==> src/rtl/serial_adder_pkg.sv <==
// serial_adder_pkg: shared FSM state encodings for the bit-serial adder controller.
package serial_adder_pkg;
  localparam int ST_W = 2;
  typedef enum logic [ST_W-1:0] {
    ST_IDLE = 2'd0,
    ST_RUN  = 2'd1,
    ST_DONE = 2'd2
  } state_t;
endpackage

==> src/rtl/Half_Adder.sv <==
// Half_Adder: 1-bit half adder.
//   a, b  : addend bits
//   sum   : a xor b
//   carry : a and b
module Half_Adder (
  input  logic a,
  input  logic b,
  output logic sum,
  output logic carry
);
  assign sum   = a ^ b;
  assign carry = a & b;
endmodule

==> src/rtl/full_adder_slice.sv <==
// full_adder_slice: 1-bit full adder built from two Half_Adder instances and an OR.
//   a, b, cin : slice inputs
//   sum, cout : slice sum and carry out
module full_adder_slice (
  input  logic a,
  input  logic b,
  input  logic cin,
  output logic sum,
  output logic cout
);
  logic s0, c0, c1;
  Half_Adder u_ha0 (.a(a),  .b(b),   .sum(s0),  .carry(c0));
  Half_Adder u_ha1 (.a(s0), .b(cin), .sum(sum), .carry(c1));
  assign cout = c0 | c1;
endmodule

==> src/rtl/serial_adder_ctrl.sv <==
// serial_adder_ctrl: sequences one full-adder slice LSB-first over WIDTH cycles to add two operands.
//   clk, rst           : clock, asynchronous active-high reset
//   Start              : request, sampled only when idle
//   Input_A, Input_B   : operands, captured on the accepted Start edge
//   Busy               : high while an addition is in flight (RUN and DONE)
//   Done               : one-cycle pulse marking Output_S/Output_C (and Output_V) valid
//   Output_S, Output_C : registered sum and carry out, held until the next result
//   Output_V           : signed overflow, only when SERIAL_ADDER_OVF_EN is defined
module serial_adder_ctrl
  import serial_adder_pkg::*;
#(
  parameter int WIDTH = 8
) (
  input  logic             clk,
  input  logic             rst,
  input  logic             Start,
  input  logic [WIDTH-1:0] Input_A,
  input  logic [WIDTH-1:0] Input_B,
  output logic             Busy,
  output logic             Done,
  output logic [WIDTH-1:0] Output_S,
  output logic             Output_C
`ifdef SERIAL_ADDER_OVF_EN
  ,
  output logic             Output_V
`endif
);
  localparam int CW = $clog2(WIDTH);
  state_t           state;
  logic [WIDTH-1:0] a_sh, b_sh, s_sh;
  logic             carry;
  logic [CW-1:0]    bit_cnt;
  logic             fa_s, fa_c;
`ifdef SERIAL_ADDER_OVF_EN
  logic             c_msb;
`endif
  full_adder_slice u_fa (.a(a_sh[0]), .b(b_sh[0]), .cin(carry), .sum(fa_s), .cout(fa_c));
  always_ff @(posedge clk or posedge rst) begin
    if (rst) begin
      state    <= ST_IDLE;
      a_sh     <= '0;
      b_sh     <= '0;
      s_sh     <= '0;
      carry    <= 1'b0;
      bit_cnt  <= '0;
      Busy     <= 1'b0;
      Done     <= 1'b0;
      Output_S <= '0;
      Output_C <= 1'b0;
`ifdef SERIAL_ADDER_OVF_EN
      c_msb    <= 1'b0;
      Output_V <= 1'b0;
`endif
    end else begin
      Done <= 1'b0;
      case (state)
        ST_IDLE: if (Start) begin
          a_sh    <= Input_A;
          b_sh    <= Input_B;
          carry   <= 1'b0;
          bit_cnt <= '0;
          Busy    <= 1'b1;
          state   <= ST_RUN;
        end
        ST_RUN: begin
          // sum bits enter at the MSB so the first (LSB) bit lands at bit 0 after WIDTH shifts
          s_sh    <= {fa_s, s_sh[WIDTH-1:1]};
          carry   <= fa_c;
          a_sh    <= a_sh >> 1;
          b_sh    <= b_sh >> 1;
          bit_cnt <= bit_cnt + 1'b1;
`ifdef SERIAL_ADDER_OVF_EN
          // last write happens in the final RUN cycle: the carry into the MSB
          c_msb   <= carry;
`endif
          if (bit_cnt == CW'(WIDTH - 1)) state <= ST_DONE;
        end
        ST_DONE: begin
          Output_S <= s_sh;
          Output_C <= carry;
`ifdef SERIAL_ADDER_OVF_EN
          Output_V <= c_msb ^ carry;
`endif
          Done     <= 1'b1;
          Busy     <= 1'b0;
          state    <= ST_IDLE;
        end
        default: state <= ST_IDLE;
      endcase
    end
  end
endmodule

==> config.mk <==
export PLATFORM = ihp-sg13g2
export DESIGN_NAME = serial_adder_ctrl
export DESIGN_NICKNAME = d
export VERILOG_FILES = /design/src/rtl/serial_adder_pkg.sv /design/src/rtl/Half_Adder.sv /design/src/rtl/full_adder_slice.sv /design/src/rtl/serial_adder_ctrl.sv
export SDC_FILE = /design/constraint.sdc
export NUM_CORES = 1
export LEC_CHECK = 0
export ABC_AREA = 1
export BUFFER_PORTS_ARGS = -buffer_cell sg13g2_buf_2
export CORE_ASPECT_RATIO = 0.5
export CORE_UTILIZATION = 25
export CTS_CLUSTER_SIZE = 4
export DETAILED_ROUTE_END_ITERATION = 10
export GPL_ROUTABILITY_DRIVEN = 1
export PLACE_DENSITY = 0.39
export SYNTH_ARGS = -nofsm -noshare
export SYNTH_HDL_FRONTEND = slang
export SYNTH_SLANG_ARGS = --single-unit
==> constraint.sdc <==
create_clock -name clk -period 3.2 [get_ports clk]
set_input_delay 0.64 -clock clk [delete_from_list [all_inputs] [get_ports clk]]
set_output_delay 0.64 -clock clk [all_outputs]
set_load 0.03 [all_outputs]
==> ihp-sg13g2_excerpts/config.mk <==
# Some lines of ihp-sg13g2/config.mk
# A value set with ?= is a default, which the design's own settings replace.
export DONT_USE_CELLS += \
sg13g2_lgcp_1 \
sg13g2_sighold \
sg13g2_slgcp_1 \
sg13g2_dfrbp_2
export IO_PLACER_V ?= Metal2
export IO_PLACER_H ?= Metal3
export CORE_MARGIN ?= 17.5
export PLACE_DENSITY ?= 0.65
export MIN_ROUTING_LAYER    ?= Metal2
export MAX_ROUTING_LAYER    ?= Metal5
==> ihp-sg13g2_excerpts/tech.lef <==
# Some lines of ihp-sg13g2/lef/sg13g2_tech.lef
LAYER Metal2
  TYPE ROUTING ;
  DIRECTION VERTICAL ;
  PITCH 0.48 ;
  WIDTH 0.20 ;
END Metal2
LAYER Metal3
  TYPE ROUTING ;
  DIRECTION HORIZONTAL ;
  PITCH 0.42 ;
  WIDTH 0.20 ;
END Metal3
LAYER Metal4
  TYPE ROUTING ;
  DIRECTION VERTICAL ;
  PITCH 0.48 ;
  WIDTH 0.20 ;
END Metal4
LAYER Metal5
  TYPE ROUTING ;
  DIRECTION HORIZONTAL ;
  PITCH 0.42 ;
  WIDTH 0.20 ;
END Metal5
# Some lines of ihp-sg13g2/lef/sg13g2_stdcell.lef
SITE CoreSite
  CLASS CORE ;
  SIZE 0.48 BY 3.78 ;
END CoreSite
==> ihp-sg13g2_excerpts/setRC.tcl <==
# Some lines of ihp-sg13g2/setRC.tcl
# Resistance in kohm and capacitance in pF, per um of wire. Final timing uses extracted values instead.
set_layer_rc -layer Metal2 -resistance 2.53519E-03 -capacitance 1.69121E-04
set_layer_rc -layer Metal3 -resistance 1.54329E-03 -capacitance 1.82832E-04
set_layer_rc -layer Metal4 -resistance 6.31424E-04 -capacitance 1.66454E-04
set_layer_rc -layer Metal5 -resistance 6.84051E-04 -capacitance 8.57431E-05
set_wire_rc -signal -resistance 2.07259E-03 -capacitance 1.73072E-04
set_wire_rc -clock -resistance 2.48603E-03 -capacitance 1.44812E-04
==> ihp-sg13g2_excerpts/cells.lib <==
/* Excerpt of the cell library that the flow read, with its values unchanged. Cells: for some kinds
   of gate, the type with the most instances after synthesis of the first run. Some cells of the
   worst setup path after synthesis of the first run are included. Some of that path's arcs have
   their delay table, in full. Where several tables fit an arc's edges, the slowest sets its delay;
   tables that set no delay on this path are left out. Everything else is left out. */
/* ihp-sg13g2/lib/sg13g2_stdcell_typ_1p20V_25C.lib */
library (sg13g2_stdcell_typ_1p20V_25C) {
  delay_model : table_lookup;
  capacitive_load_unit (1,pf);
  leakage_power_unit : "1pW";
  time_unit : "1ns";
  voltage_unit : "1V";
  input_threshold_pct_fall : 50;
  input_threshold_pct_rise : 50;
  nom_temperature : 25;
  nom_voltage : 1.2;
  output_threshold_pct_fall : 50;
  output_threshold_pct_rise : 50;
  slew_lower_threshold_pct_fall : 20;
  slew_lower_threshold_pct_rise : 20;
  slew_upper_threshold_pct_fall : 80;
  slew_upper_threshold_pct_rise : 80;
  operating_conditions (sg13g2_stdcell_typ_1p20V_25C) {
    process : 1;
    temperature : 25;
    voltage : 1.2;
  }
  lu_table_template (TIMING_DELAY_7x7ds1) {
    variable_1 : input_net_transition;
    variable_2 : total_output_net_capacitance;
  }
  cell (sg13g2_a21oi_1) {
    area : 9.072;
    cell_leakage_power : 114.477;
    pin (Y) {
      direction : "output";
      function : "!((A1*A2)+B1)";
      max_capacitance : 0.3;
      timing () {
        related_pin : "B1";
        timing_sense : negative_unate;
        timing_type : combinational;
        when : "(A1 * !A2)";
        cell_rise (TIMING_DELAY_7x7ds1) {
          index_1 ("0.0186, 0.0966, 0.174, 0.3294, 0.6408, 1.263, 2.5074");
          index_2 ("0.001, 0.0234, 0.039, 0.0648, 0.108, 0.18, 0.3");
          values ( \
            "0.0442518, 0.177882, 0.26846, 0.41776, 0.667508, 1.08338, 1.7764", \
            "0.0714742, 0.213119, 0.303945, 0.453705, 0.703854, 1.11994, 1.81422", \
            "0.0880628, 0.246723, 0.338496, 0.488213, 0.738568, 1.15557, 1.84807", \
            "0.110441, 0.306734, 0.407092, 0.56081, 0.811394, 1.22783, 1.92065", \
            "0.141166, 0.397947, 0.520893, 0.695059, 0.958079, 1.3774, 2.0701", \
            "0.181362, 0.523613, 0.681658, 0.900786, 1.2082, 1.66193, 2.36418", \
            "0.233712, 0.687653, 0.901985, 1.1898, 1.58521, 2.13159, 2.91669" \
          );
        }
      }
    }
    pin (A1) {
      direction : "input";
      capacitance : 0.00301392;
    }
    pin (A2) {
      direction : "input";
      capacitance : 0.00304949;
    }
    pin (B1) {
      direction : "input";
      capacitance : 0.00287829;
    }
  }
  cell (sg13g2_dfrbpq_1) {
    area : 48.9888;
    cell_leakage_power : 510.516;
    pin (Q) {
      direction : "output";
      function : "IQ";
      max_capacitance : 0.3;
    }
    pin (CLK) {
      direction : "input";
      capacitance : 0.00276968;
    }
    pin (D) {
      direction : "input";
      capacitance : 0.00141962;
    }
    pin (RESET_B) {
      direction : "input";
      capacitance : 0.00508666;
    }
    ff (IQ,IQN) {
      clear : "RESET_B'";
      clocked_on : "CLK";
      next_state : "D";
    }
  }
  cell (sg13g2_nand2_1) {
    area : 7.2576;
    cell_leakage_power : 81.2456;
    pin (Y) {
      direction : "output";
      function : "!(A*B)";
      max_capacitance : 0.3;
      timing () {
        related_pin : "B";
        timing_sense : negative_unate;
        timing_type : combinational;
        cell_fall (TIMING_DELAY_7x7ds1) {
          index_1 ("0.0186, 0.0966, 0.174, 0.3294, 0.6408, 1.263, 2.5074");
          index_2 ("0.001, 0.0234, 0.039, 0.0648, 0.108, 0.18, 0.3");
          values ( \
            "0.0350609, 0.128175, 0.191859, 0.297118, 0.473446, 0.766725, 1.25585", \
            "0.0596944, 0.16506, 0.229528, 0.335047, 0.5114, 0.805367, 1.2942", \
            "0.0739712, 0.196359, 0.264002, 0.370969, 0.547623, 0.84148, 1.33094", \
            "0.0923331, 0.247586, 0.323694, 0.43819, 0.618674, 0.913244, 1.40263", \
            "0.116725, 0.327295, 0.421046, 0.55329, 0.750662, 1.05624, 1.54838", \
            "0.151386, 0.445147, 0.56843, 0.735453, 0.970356, 1.31214, 1.83084", \
            "0.202186, 0.606791, 0.781096, 1.00635, 1.30755, 1.72415, 2.31785" \
          );
        }
      }
    }
    pin (A) {
      direction : "input";
      capacitance : 0.00288593;
    }
    pin (B) {
      direction : "input";
      capacitance : 0.00297812;
    }
  }
  cell (sg13g2_nor2_1) {
    area : 7.2576;
    cell_leakage_power : 82.9235;
    pin (Y) {
      direction : "output";
      function : "!(A+B)";
      max_capacitance : 0.3;
    }
    pin (A) {
      direction : "input";
      capacitance : 0.00304068;
    }
    pin (B) {
      direction : "input";
      capacitance : 0.00291906;
    }
  }
}
==> Use of the excerpt's cells after synthesis of the first run <==
{ "synth_cells_by_type": {"columns": ["cell_type", "n", "total_area_um2"], "rows": [
  ["dfrbpq_1", 41, 2008.5],
  ["a21oi_1", 39, 353.8],
  ["nor2_1", 25, 181.4],
  ["nand2_1", 21, 152.4],
  ["other types (14)", 63, 551.6],
  ["total", 189, 3247.8]
]} }

==> Worst setup path after synthesis of the first run, arc by arc <==
OpenSTA, ideal clock, no wires.
{ "synth_launch": {"kind": "input to register", "input_arrival_ns": 0.6400} }
{ "synth_arcs": {"columns": ["cell_type", "pins", "edge_in_out", "input_slew_ns", "fanout", "output_load_pF", "arc_delay_ns"], "rows": [
  ["nand2_1", "B->Y", "rise->fall", 0.0000, 1, 0.0055, 0.0472],
  ["nand2_2", "B->Y", "fall->rise", 0.0451, 7, 0.0223, 0.0663],
  ["buf_4", "A->X", "rise->rise", 0.0622, 10, 0.0316, 0.1194],
  ["nor2_1", "B->Y", "rise->fall", 0.0496, 1, 0.0028, 0.0354],
  ["a21oi_1", "B1->Y", "fall->rise", 0.0228, 1, 0.0014, 0.0482]
]} }
{ "synth_capture": {"t_arrival_ns": 0.9565, "t_required_ns": 3.0770, "slack_ns": 2.1205} }

==> metrics, run 1 <==
Worst-path clk slew 30 ps; I/O Pins 30; DRT Pass-1 Iters 4; post-DP HPWL 4100 um; total grt overflow 0; die area 0.0227 mm2; CP endpoint kind async pin; clock root buffer buf_8; worst path required time 3190 ps; max-slew violations 0; Buf/Inv on CP 5; Syn Area/Cell 17.2 um2; Synth Cell Area 0.00325 mm2; Initial Util 0.267; hold_buf cts 0; routed vias 1322; max-fanout violation count 0; post-CTS setup buffers 0; final hold violation count 0; Ys Warns 1; fmax 655 MHz; post-layout minimum cycle time 1530 ps; fin area 0.00379 mm2; unrepaired setup endpoints after global routing no; Simple-Gate Fraction of Synth Area 0.164; first-pass GRT wire length 8830 um; height of the die 116 um; wire length on Metal3 2650 um; n_taps 0; Clock Sinks 41; CTS tree built; post-synthesis compound-gate area fraction 0.145; Clk Latency, worst-skew pair 170 ps; sequential share of the synthesized area 0.618; PD cells 498 mW/mm2; Worst Hold Class flip-flop to flip-flop; # port buffers 29; Worst Clk Skew 1.87 ps; DRT Metal2 WL 2650 um; Worst path slowest cell buf_1; Layout Cells excl Fill 243; MaxCap Viol Count 0; Max stage delay on crit path 270 ps; Net Count, Synth 208; Slew @ Worst Pin 236 ps; all-layer global routing usage 0.0344; routability cong. 0.470; Final period util 0.477; Cells after DPL 227; number of global-route vias before repair 1448; post-route setup TNS 0 ps; proportion of layout cells with a drive suffix above 1 0.177; cell count after synthesis 189; cells along the critical path buf_2, inv_1, buf_2, buf_1, buf_1; post-synthesis mux area share 0.00559; largest family of logic cells by synthesized area simple AND/OR/NAND/NOR gates; CP Class input pin to async pin; site row count 20; XOR/XNOR share of the synthesized area 0; # diodes 0; antenna-violating nets left 0; final core utilization 0.311; core area 0.0122 mm2; status finished, final reports clean; synthesis-stage register bit count 41; largest net degree at the start of global routing 9; CP arrival 1510 ps; post-cts resize count 0; Max VDD drop 1.90 mV; dpl ws 1460 ps; Final nets 257; # DRC 0; DRT iter0 DRCs 44; H-tree levels 3; initial antenna violation count 0; Rel. slew slack 0.906; CP Launch Type input pin; Setup violations, final 0; Cell variety after synth 18; DP Area 0.00354 mm2; drt wl/cell 21.8 um; Clock Path Buffers 2; P_leak 538 nW; die width 196 um; Detailed Route WL 5300 um; Area growth, synth to finish 16.6%; worst-path fanout max 8; Num CTS Buffers 9; Top delay family on crit path buffers and inverters; final setup margin 1670 ps; Routed Metal4 length 0 um; Vias/cell 5.44
[Yosys cell counts]
library cell   n  area share
inv_1         18       0.030
dfrbpq_1      41        0.62
nand2b_1       2      0.0056
nor3_1         1      0.0028
nor2_2         1      0.0034
nand2_2        2      0.0067
a21oi_1       39        0.11
buf_2          6       0.017
inv_4          1      0.0034
o21ai_1       13       0.036
nor2_1        25       0.056
buf_4          2      0.0089
nand3b_1       1      0.0039
nand3_1        2      0.0056
buf_8          1      0.0073
nand2_1       21       0.047
nor2b_1       12       0.034
mux2_1         1      0.0056
[per-stage QoR]
step           power, mW  hold WS, ps
6_report            1.89          287
5_1_grt             2.02          306
4_1_cts             1.92          289
3_5_place_dp        1.56          281
3_3_place_gp        1.56          277
2_1_floorplan       1.44          261
[final timing paths]
kind	start	to	slack [ps]	depth (start not counted)
max in group clk	Start	b_sh[4]	1850	8
min in group asynchronous	rst	s_sh[5]	800	2
max	rst	Busy	1670	5
min reg2reg	s_sh[4]	s_sh[4]	290	2
max reg2reg	state[0]	b_sh[4]	2090	7
min	s_sh[4]	s_sh[4]	290	2
[sequential cells by signal (all words and copies together) (netlist names), 2 cells and up]
signal / count
Output_S: 8
a_sh: 8
b_sh: 8
s_sh: 8
bit_cnt: 3
state: 2
[report_power, final]
group | internal, mW | switching, mW | total [mW]
clock network | 0.213 | 0.138 | 0.351
logic | 0.185 | 0.276 | 0.461
registers | 1.01 | 0.0684 | 1.07
[metal layers]
metal	track usage	share of wire
Metal4	0	0
Metal3	0.0636	0.50
Metal2	0.0749	0.50
Metal5	0	0
[worst reg2reg max path: stages (launching register included)]
cell and delay [ps]:
dfrbpq_1 200, nand2_2 130, nand2_2 80, buf_1 140
buf_1 170, buf_1 160, nor2_1 50, a21oi_1 60
[cells in the final DEF, fill, tap and decap left out]
cell | Yosys | final
nand2b_1 | 2 | 2
inv_4 | 1 | 1
dfrbpq_1 | 41 | 41
nand2_2 | 2 | 2
nand3_1 | 2 | 2
buf_2 | 6 | 30
nand2_1 | 21 | 21
nor2b_1 | 12 | 12
nor2_1 | 25 | 25
nand3b_1 | 1 | 1
a21oi_1 | 39 | 39
buf_1 | 0 | 17
buf_8 | 1 | 9
o21ai_1 | 13 | 13
inv_1 | 18 | 25
nor3_1 | 1 | 1
mux2_1 | 1 | 1
nor2_2 | 1 | 1
[cells by family after synthesis]
logic type | count (synthesis)
AO/OA/AOI/OAI | 52
buffers and inverters | 28
flip-flops | 41
multiplexers | 1
AND/OR/NAND/NOR | 67
[area by class of cell]
class | instances | area, um2
timing repair buffer | 47 | 396
inverter | 19 | 109
multi-input combinational | 120 | 1020
clock inverter | 7 | 38.1
sequential | 41 | 2010
clock buffer | 9 | 212
fill | 821 | 8370
Note: power is estimated with default switching activity, not from simulation.
==> run 2, diff against run 1 <==
Settings changed: ABC_AREA 1 to 0, PLACE_DENSITY 0.39 to 0.4.
Clock period 3.2 ns to 1.3 ns, I/O delays scaled along.
==> run 2 against run 1 <==
Register-to-register slack lost 1800 ps. Clock-buffer cell count is the same. Core utilization shrank 1.4 points. Clock power grew 150%. First-iteration DRC count grew 93%. Sequential power grew 140%. Global-route usage grew 0.17 points. Critical path type is now flip-flop to flip-flop. Final cell count shrank 12%. Sequential share of layout area shrank 1.1 points. Via count shrank 1.5%. Power grew 130%. Synthesized area grew 3.7%.
==> metrics, run 2 <==
status finished, final reports clean (unchanged); final setup margin 290 ps (was 1670 ps); final hold violation count 0 (unchanged); Routed Metal4 length 70 um (was 0 um); unrepaired setup endpoints after global routing no (unchanged); cell count after synthesis 157 (was 189); Final nets 229 (was 257); Worst Hold Slack 296 ps (was 287 ps); worst path required time 1340 ps (was 3190 ps); post-CTS setup buffers 0 (unchanged); MaxCap Viol Count 0 (unchanged); synth top area cells dfrbpq_1 60%, mux2_1 9.7%, o21ai_1 8.4% (was dfrbpq_1 62%, a21oi_1 11%, nor2_1 5.6%); first-pass GRT wire length 9380 um (was 8830 um); total power draw 4.32 mW (was 1.89 mW); Layout Cells excl Fill 215 (was 243); Detailed Route WL 5750 um (was 5300 um); Yosys top cell area share 0.597 (was 0.618); site row count 21 (was 20); CP dominant cell by count buf_1; DRT Metal2 WL 2890 um (was 2650 um); Area growth, synth to finish 14.8% (was 16.6%); synthesis-stage register bit count 41 (unchanged); number of global-route vias before repair 1518 (was 1448); post-DP HPWL 4340 um (was 4100 um); most frequent cell after synthesis dfrbpq_1 (unchanged); antenna-violating nets left 0 (unchanged); DRT iter0 DRCs 85 (was 44); Slew @ Worst Pin 244 ps (was 236 ps); Vias/cell 6.06 (was 5.44); Worst Hold Class flip-flop to flip-flop (unchanged); fin area 0.00387 mm2 (was 0.00379 mm2); # port buffers 29 (unchanged); Clock Sinks 41 (unchanged); Num CTS Buffers 9 (unchanged); Cells after DPL 199 (was 227); worst-path fanout max 8 (unchanged); routed vias 1302 (was 1322); wire length on Metal3 2790 um (was 2650 um); CTS tree built (unchanged); CP arrival 1050 ps (was 1510 ps); final core utilization 0.298 (was 0.311); post-synthesis mux area share 0.0970 (was 0.00559); most common cell after layout, fill and taps aside dfrbpq_1 (unchanged); routability cong. 0.465 (was 0.470); die area 0.0233 mm2 (was 0.0227 mm2); proportion of layout cells with a drive suffix above 1 0.200 (was 0.177); core area 0.0130 mm2 (was 0.0122 mm2); hold_buf cts 0 (unchanged); Setup violations, final 0 (unchanged); Synth Cell Area 0.00337 mm2 (was 0.00325 mm2); I/O Pins 30 (unchanged); commonest cells after routing, fill and taps aside 41 x dfrbpq_1, 31 x o21ai_1, 31 x buf_2 (was 41 x dfrbpq_1, 39 x a21oi_1, 30 x buf_2); max-slew violations 0 (unchanged); CP Class flip-flop to flip-flop (was input pin to async pin); clock root buffer buf_8 (unchanged); Rel. slew slack 0.903 (was 0.906); filler instances 861 (was 821); P_leak 589 nW (was 538 nW); Primary FF master, synth dfrbpq_1 (unchanged); cell accounting for the most synthesized area dfrbpq_1 (unchanged); drt wl/cell 26.7 um (was 21.8 um); CP Launch Type flip-flop (was input pin); Worst-path clk slew 30 ps (about the same); Clk Latency, worst-skew pair 170 ps (about the same); dpl ws 297 ps (was 1460 ps); # diodes 0 (unchanged); fmax 990 MHz; Final period util 0.777; post-cts resize count 0 (unchanged); # DRC 0 (unchanged); CP endpoint kind flip-flop (was async pin); Syn Area/Cell 21.4 um2 (was 17.2 um2); H-tree levels 3 (unchanged); PD cells 1120 mW/mm2 (was 498 mW/mm2); Worst path slowest cell dfrbpq_1 (was buf_1); largest family of logic cells by synthesized area compound AO/OA/AOI/OAI gates (was simple AND/OR/NAND/NOR gates); max-fanout violation count 0 (unchanged); largest net degree at the start of global routing 9 (unchanged); Initial Util 0.259 (was 0.267); total grt overflow 0 (unchanged); Net Count, Synth 176 (was 208); Max VDD drop 11.5 mV (was 1.90 mV); die width 199 um (was 196 um); Synth top cells by count 41 x dfrbpq_1, 31 x o21ai_1, 21 x a22oi_1, 18 x mux2_1, 10 x nor2b_1 (was 41 x dfrbpq_1, 39 x a21oi_1, 25 x nor2_1, 21 x nand2_1, 18 x inv_1); Simple-Gate Fraction of Synth Area 0.0754 (was 0.164); Worst Clk Skew 1.85 ps (was 1.87 ps); cells along the critical path buf_1, buf_1, buf_1, o21ai_1, o21ai_1 (was buf_2, inv_1, buf_2, buf_1, buf_1); initial antenna violation count 0 (unchanged); post-route setup TNS 0 ps (unchanged); DRT Pass-1 Iters 4 (unchanged); XOR/XNOR share of the synthesized area 0.00862 (was 0); Clock Path Buffers 2 (unchanged); post-layout minimum cycle time 1010 ps; Cell variety after synth 22 (was 18); all-layer global routing usage 0.0361 (was 0.0344); post-synthesis compound-gate area fraction 0.160 (was 0.145); DP Area 0.00362 mm2 (was 0.00354 mm2); height of the die 117 um (was 116 um); n_taps 0 (unchanged); sequential share of the synthesized area 0.597 (was 0.618); Ys Warns 1 (unchanged); Max stage delay on crit path 210 ps (was 270 ps)
## run 2: final cells by class
| cell class | instances | area [um2] | area share |
|---|---|---|---|
| multi-input cells | 102 | 1150 | 0.298 |
| clock buffers | 9 | 212 | 0.0549 |
| repair buffers | 53 | 441 | 0.114 |
| flip-flops and latches | 41 | 2010 | 0.519 |
| clock inverters | 7 | 38.1 | 0.00985 |
| inverters | 3 | 16.3 | 0.00422 |
## run 2: report_power, final
part           switching [mW]  internal (mW)
Combinational           0.438          0.444
Clock                   0.341          0.525
Sequential              0.212           2.36
## run 2: cells by family after synthesis
kind of cell | after synthesis
AO/OA/AOI/OAI | 55
multiplexers | 18
flip-flops | 41
XOR/XNOR | 2
buffers and inverters | 14
AND/OR/NAND/NOR | 27
## run 2: routing by layer
| metal | vias up | part of all wire | global-route usage |
|---|---|---|---|
| Metal3 | 16 | 0.48 | 0.0648 |
| Metal1 | 713 | - | - |
| Metal4 | 0 | 0.012 | 0 |
| Metal5 | - | 0 | 0 |
| Metal2 | 573 | 0.50 | 0.0811 |
## run 2: worst max-delay path, delay by kind of cell, from the launching register on
family                 cells  cell delay [ps]
flip-flops                 1              210
buffers and inverters      3              530
AO/OA/AOI/OAI              2              150
## run 2: worst paths after layout
| path | from | to | slack [ps] | cells after the start |
|---|---|---|---|---|
| worst max-delay path | state[1] | a_sh[2] | 290 | 5 |
| worst min-delay path | a_sh[5] | a_sh[5] | 300 | 2 |
| worst max register to register | state[1] | a_sh[2] | 290 | 5 |
| worst min register to register | a_sh[5] | a_sh[5] | 300 | 2 |
| max in group asynchronous | rst | Output_S[5] | 550 | 4 |
| min in group asynchronous | rst | s_sh[0] | 430 | 2 |
==> run 3, diff against run 2 <==
Clock period 1.3 ns to 0.8 ns, I/O delays scaled along.
==> run 3 against run 2 <==
Die area unchanged. Register-to-register slack worse by 240 ps. Clock skew about the same. Non-clock buffer count up 5. Design area up 5.3%. Hold slack worse by 98 ps. Sequential cell count unchanged. Highest routed layer unchanged. Global-route usage up 0.28 points. Clock-buffer cell count unchanged.
==> metrics, run 3 (same netlist as run 2, synthesis figures left out) <==
Max VDD drop 10.4 mV (was 11.5 mV); CTS tree built (unchanged); routability cong. 0.467 (was 0.465); P_leak 581 nW (was 589 nW); proportion of layout cells with a drive suffix above 1 0.286 (was 0.200); CP arrival 800 ps (was 1050 ps); DRT Metal2 WL 3160 um (was 2890 um); # port buffers 29 (unchanged); Worst Hold Class input pin to flip-flop (was flip-flop to flip-flop); Area growth, synth to finish 20.9% (was 14.8%); total grt overflow 0 (unchanged); MaxCap Viol Count 0 (unchanged); Pint 5.61 mW (was 3.33 mW); largest net degree at the start of global routing 9 (unchanged); Rel. slew slack 0.912 (was 0.903); status finished, final reports clean (unchanged); Max stage delay on crit path 190 ps (was 210 ps); initial antenna violation count 0 (unchanged); hold_buf cts 0 (unchanged); Slew @ Worst Pin 221 ps (was 244 ps); dpl ws -0.943 ps (was 297 ps); CP Launch Type flip-flop (unchanged); CP endpoint kind flip-flop (unchanged); antenna-violating nets left 0 (unchanged); most common cell after layout, fill and taps aside dfrbpq_1 (unchanged); total power draw 7.30 mW (was 4.32 mW); max-fanout violation count 0 (unchanged); die width 199 um (unchanged); routed vias 1341 (was 1302); die area 0.0233 mm2 (unchanged); Clock Path Buffers 2 (unchanged); post-layout minimum cycle time 747 ps (was 1010 ps); Detailed Route WL 6160 um (was 5750 um); I/O Pins 30 (unchanged); # DRC 0 (unchanged); fmax 1340 MHz (was 990 MHz); drt wl/cell 28.0 um (was 26.7 um); final setup margin 52.7 ps (was 290 ps); Top delay family on crit path buffers and inverters (unchanged); Initial Util 0.259 (unchanged); Final period util 0.934 (was 0.777); site row count 21 (unchanged); core area 0.0130 mm2 (unchanged); Clock Sinks 41 (unchanged); first-pass GRT wire length 9920 um (was 9380 um); final core utilization 0.313 (was 0.298); wire length on Metal3 2980 um (was 2790 um); CP dominant cell by count buf_8 (was buf_1); post-DP HPWL 4600 um (was 4340 um); commonest cells after routing, fill and taps aside 39 x dfrbpq_1, 36 x buf_2, 31 x o21ai_1 (was 41 x dfrbpq_1, 31 x o21ai_1, 31 x buf_2); number of global-route vias before repair 1487 (was 1518); final hold violation count 0 (unchanged); Worst Hold Slack 198 ps (was 296 ps); Final nets 234 (was 229); height of the die 117 um (unchanged); P_sw 1.69 mW (was 0.990 mW); worst-path fanout max 8 (unchanged); DRT Pass-1 Iters 4 (unchanged); Sw Ratio 0.231 (was 0.229); Logic pwr share 0.234 (was 0.204); Worst path slowest cell dfrbpq_2 (was dfrbpq_1); Setup violations, final 0 (unchanged); unrepaired setup endpoints after global routing no (unchanged); post-route setup TNS 0 ps (unchanged); max-slew violations 0 (unchanged); DRT iter0 DRCs 59 (was 85); all-layer global routing usage 0.0389 (was 0.0361); cells along the critical path buf_8, nor2b_2, buf_8, mux2_1 (was buf_1, buf_1, buf_1, o21ai_1, o21ai_1); Routed Metal4 length 14 um (was 70 um); Worst-path clk slew 30 ps (about the same); clock root buffer buf_8 (unchanged); # diodes 0 (unchanged); Reg power frac 0.570 (was 0.595); Worst Clk Skew 1.66 ps (was 1.85 ps); PD cells 1790 mW/mm2 (was 1120 mW/mm2); Buf/Inv on CP 2 (was 3); n_taps 0 (unchanged); Num CTS Buffers 9 (unchanged); Clk pwr share 0.195 (was 0.201); worst path required time 860 ps (was 1340 ps); H-tree levels 3 (unchanged); CP Class flip-flop to flip-flop (unchanged); Vias/cell 6.10 (was 6.06); Clk Latency, worst-skew pair 170 ps (about the same)
run 3: changes by cell type in the layout (fill, tap and decap cells not counted), sizes merged:
cell,delta
buf,+5
run 3: path summary, 6_finish.rpt:
kind                       startpoint           to  slack, ps  cells after the start
setup / recovery             state[0]  Output_S[1]         50                      4
hold / removal             Input_B[3]      b_sh[3]        200                      3
setup reg to reg             state[0]  Output_S[1]         50                      4
hold reg to reg               a_sh[5]      a_sh[5]        300                      2
max in group asynchronous         rst   bit_cnt[0]        300                      3
min in group asynchronous         rst      s_sh[3]        370                      3
run 3: through the flow:
step | instances | instance area [um2]
floorplan | 157 | 3370
global placement | 202 | 3760
finish | 220 | 4070
detailed placement | 202 | 3760
global route | 220 | 4070
CTS | 218 | 4020
run 3: repair_timing:
item                                    CTS  global route
gates resized for setup                   1             8
setup buffers                             0             2
pin swaps                                 0             5
endpoints found under the setup margin    6            26
run 3: power groups by stage:
stage / logic (mW) / registers (mW) / clock network (mW)
after floorplan: 1.09 / 4.24 / 0
after global placement: 1.69 / 4.20 / 0
after detailed placement: 1.68 / 4.20 / 0
after CTS: 1.70 / 4.18 / 1.46
after global routing: 1.89 / 4.25 / 1.55
final: 1.71 / 4.16 / 1.43
run 3: area by class of cell:
cell class	instances	area, um2
Fill cell	861	8920
Timing Repair Buffer	58	631
Multi-Input combinational cell	102	1160
Sequential cell	41	2010
Clock inverter	7	38.1
Inverter	3	18.1
Clock buffer	9	212
run 3: worst min-delay path, stage by stage:
cell and delay [ps]:
buf_2 60, a22oi_1 60, o21ai_1 60
run 3: routing by layer:
metal,GRT usage,share of wire,vias to the layer above
Metal1,-,-,724
Metal2,0.0918,0.51,613
Metal3,0.0663,0.48,4
Metal4,0,0.0023,0
Metal5,0,0,-
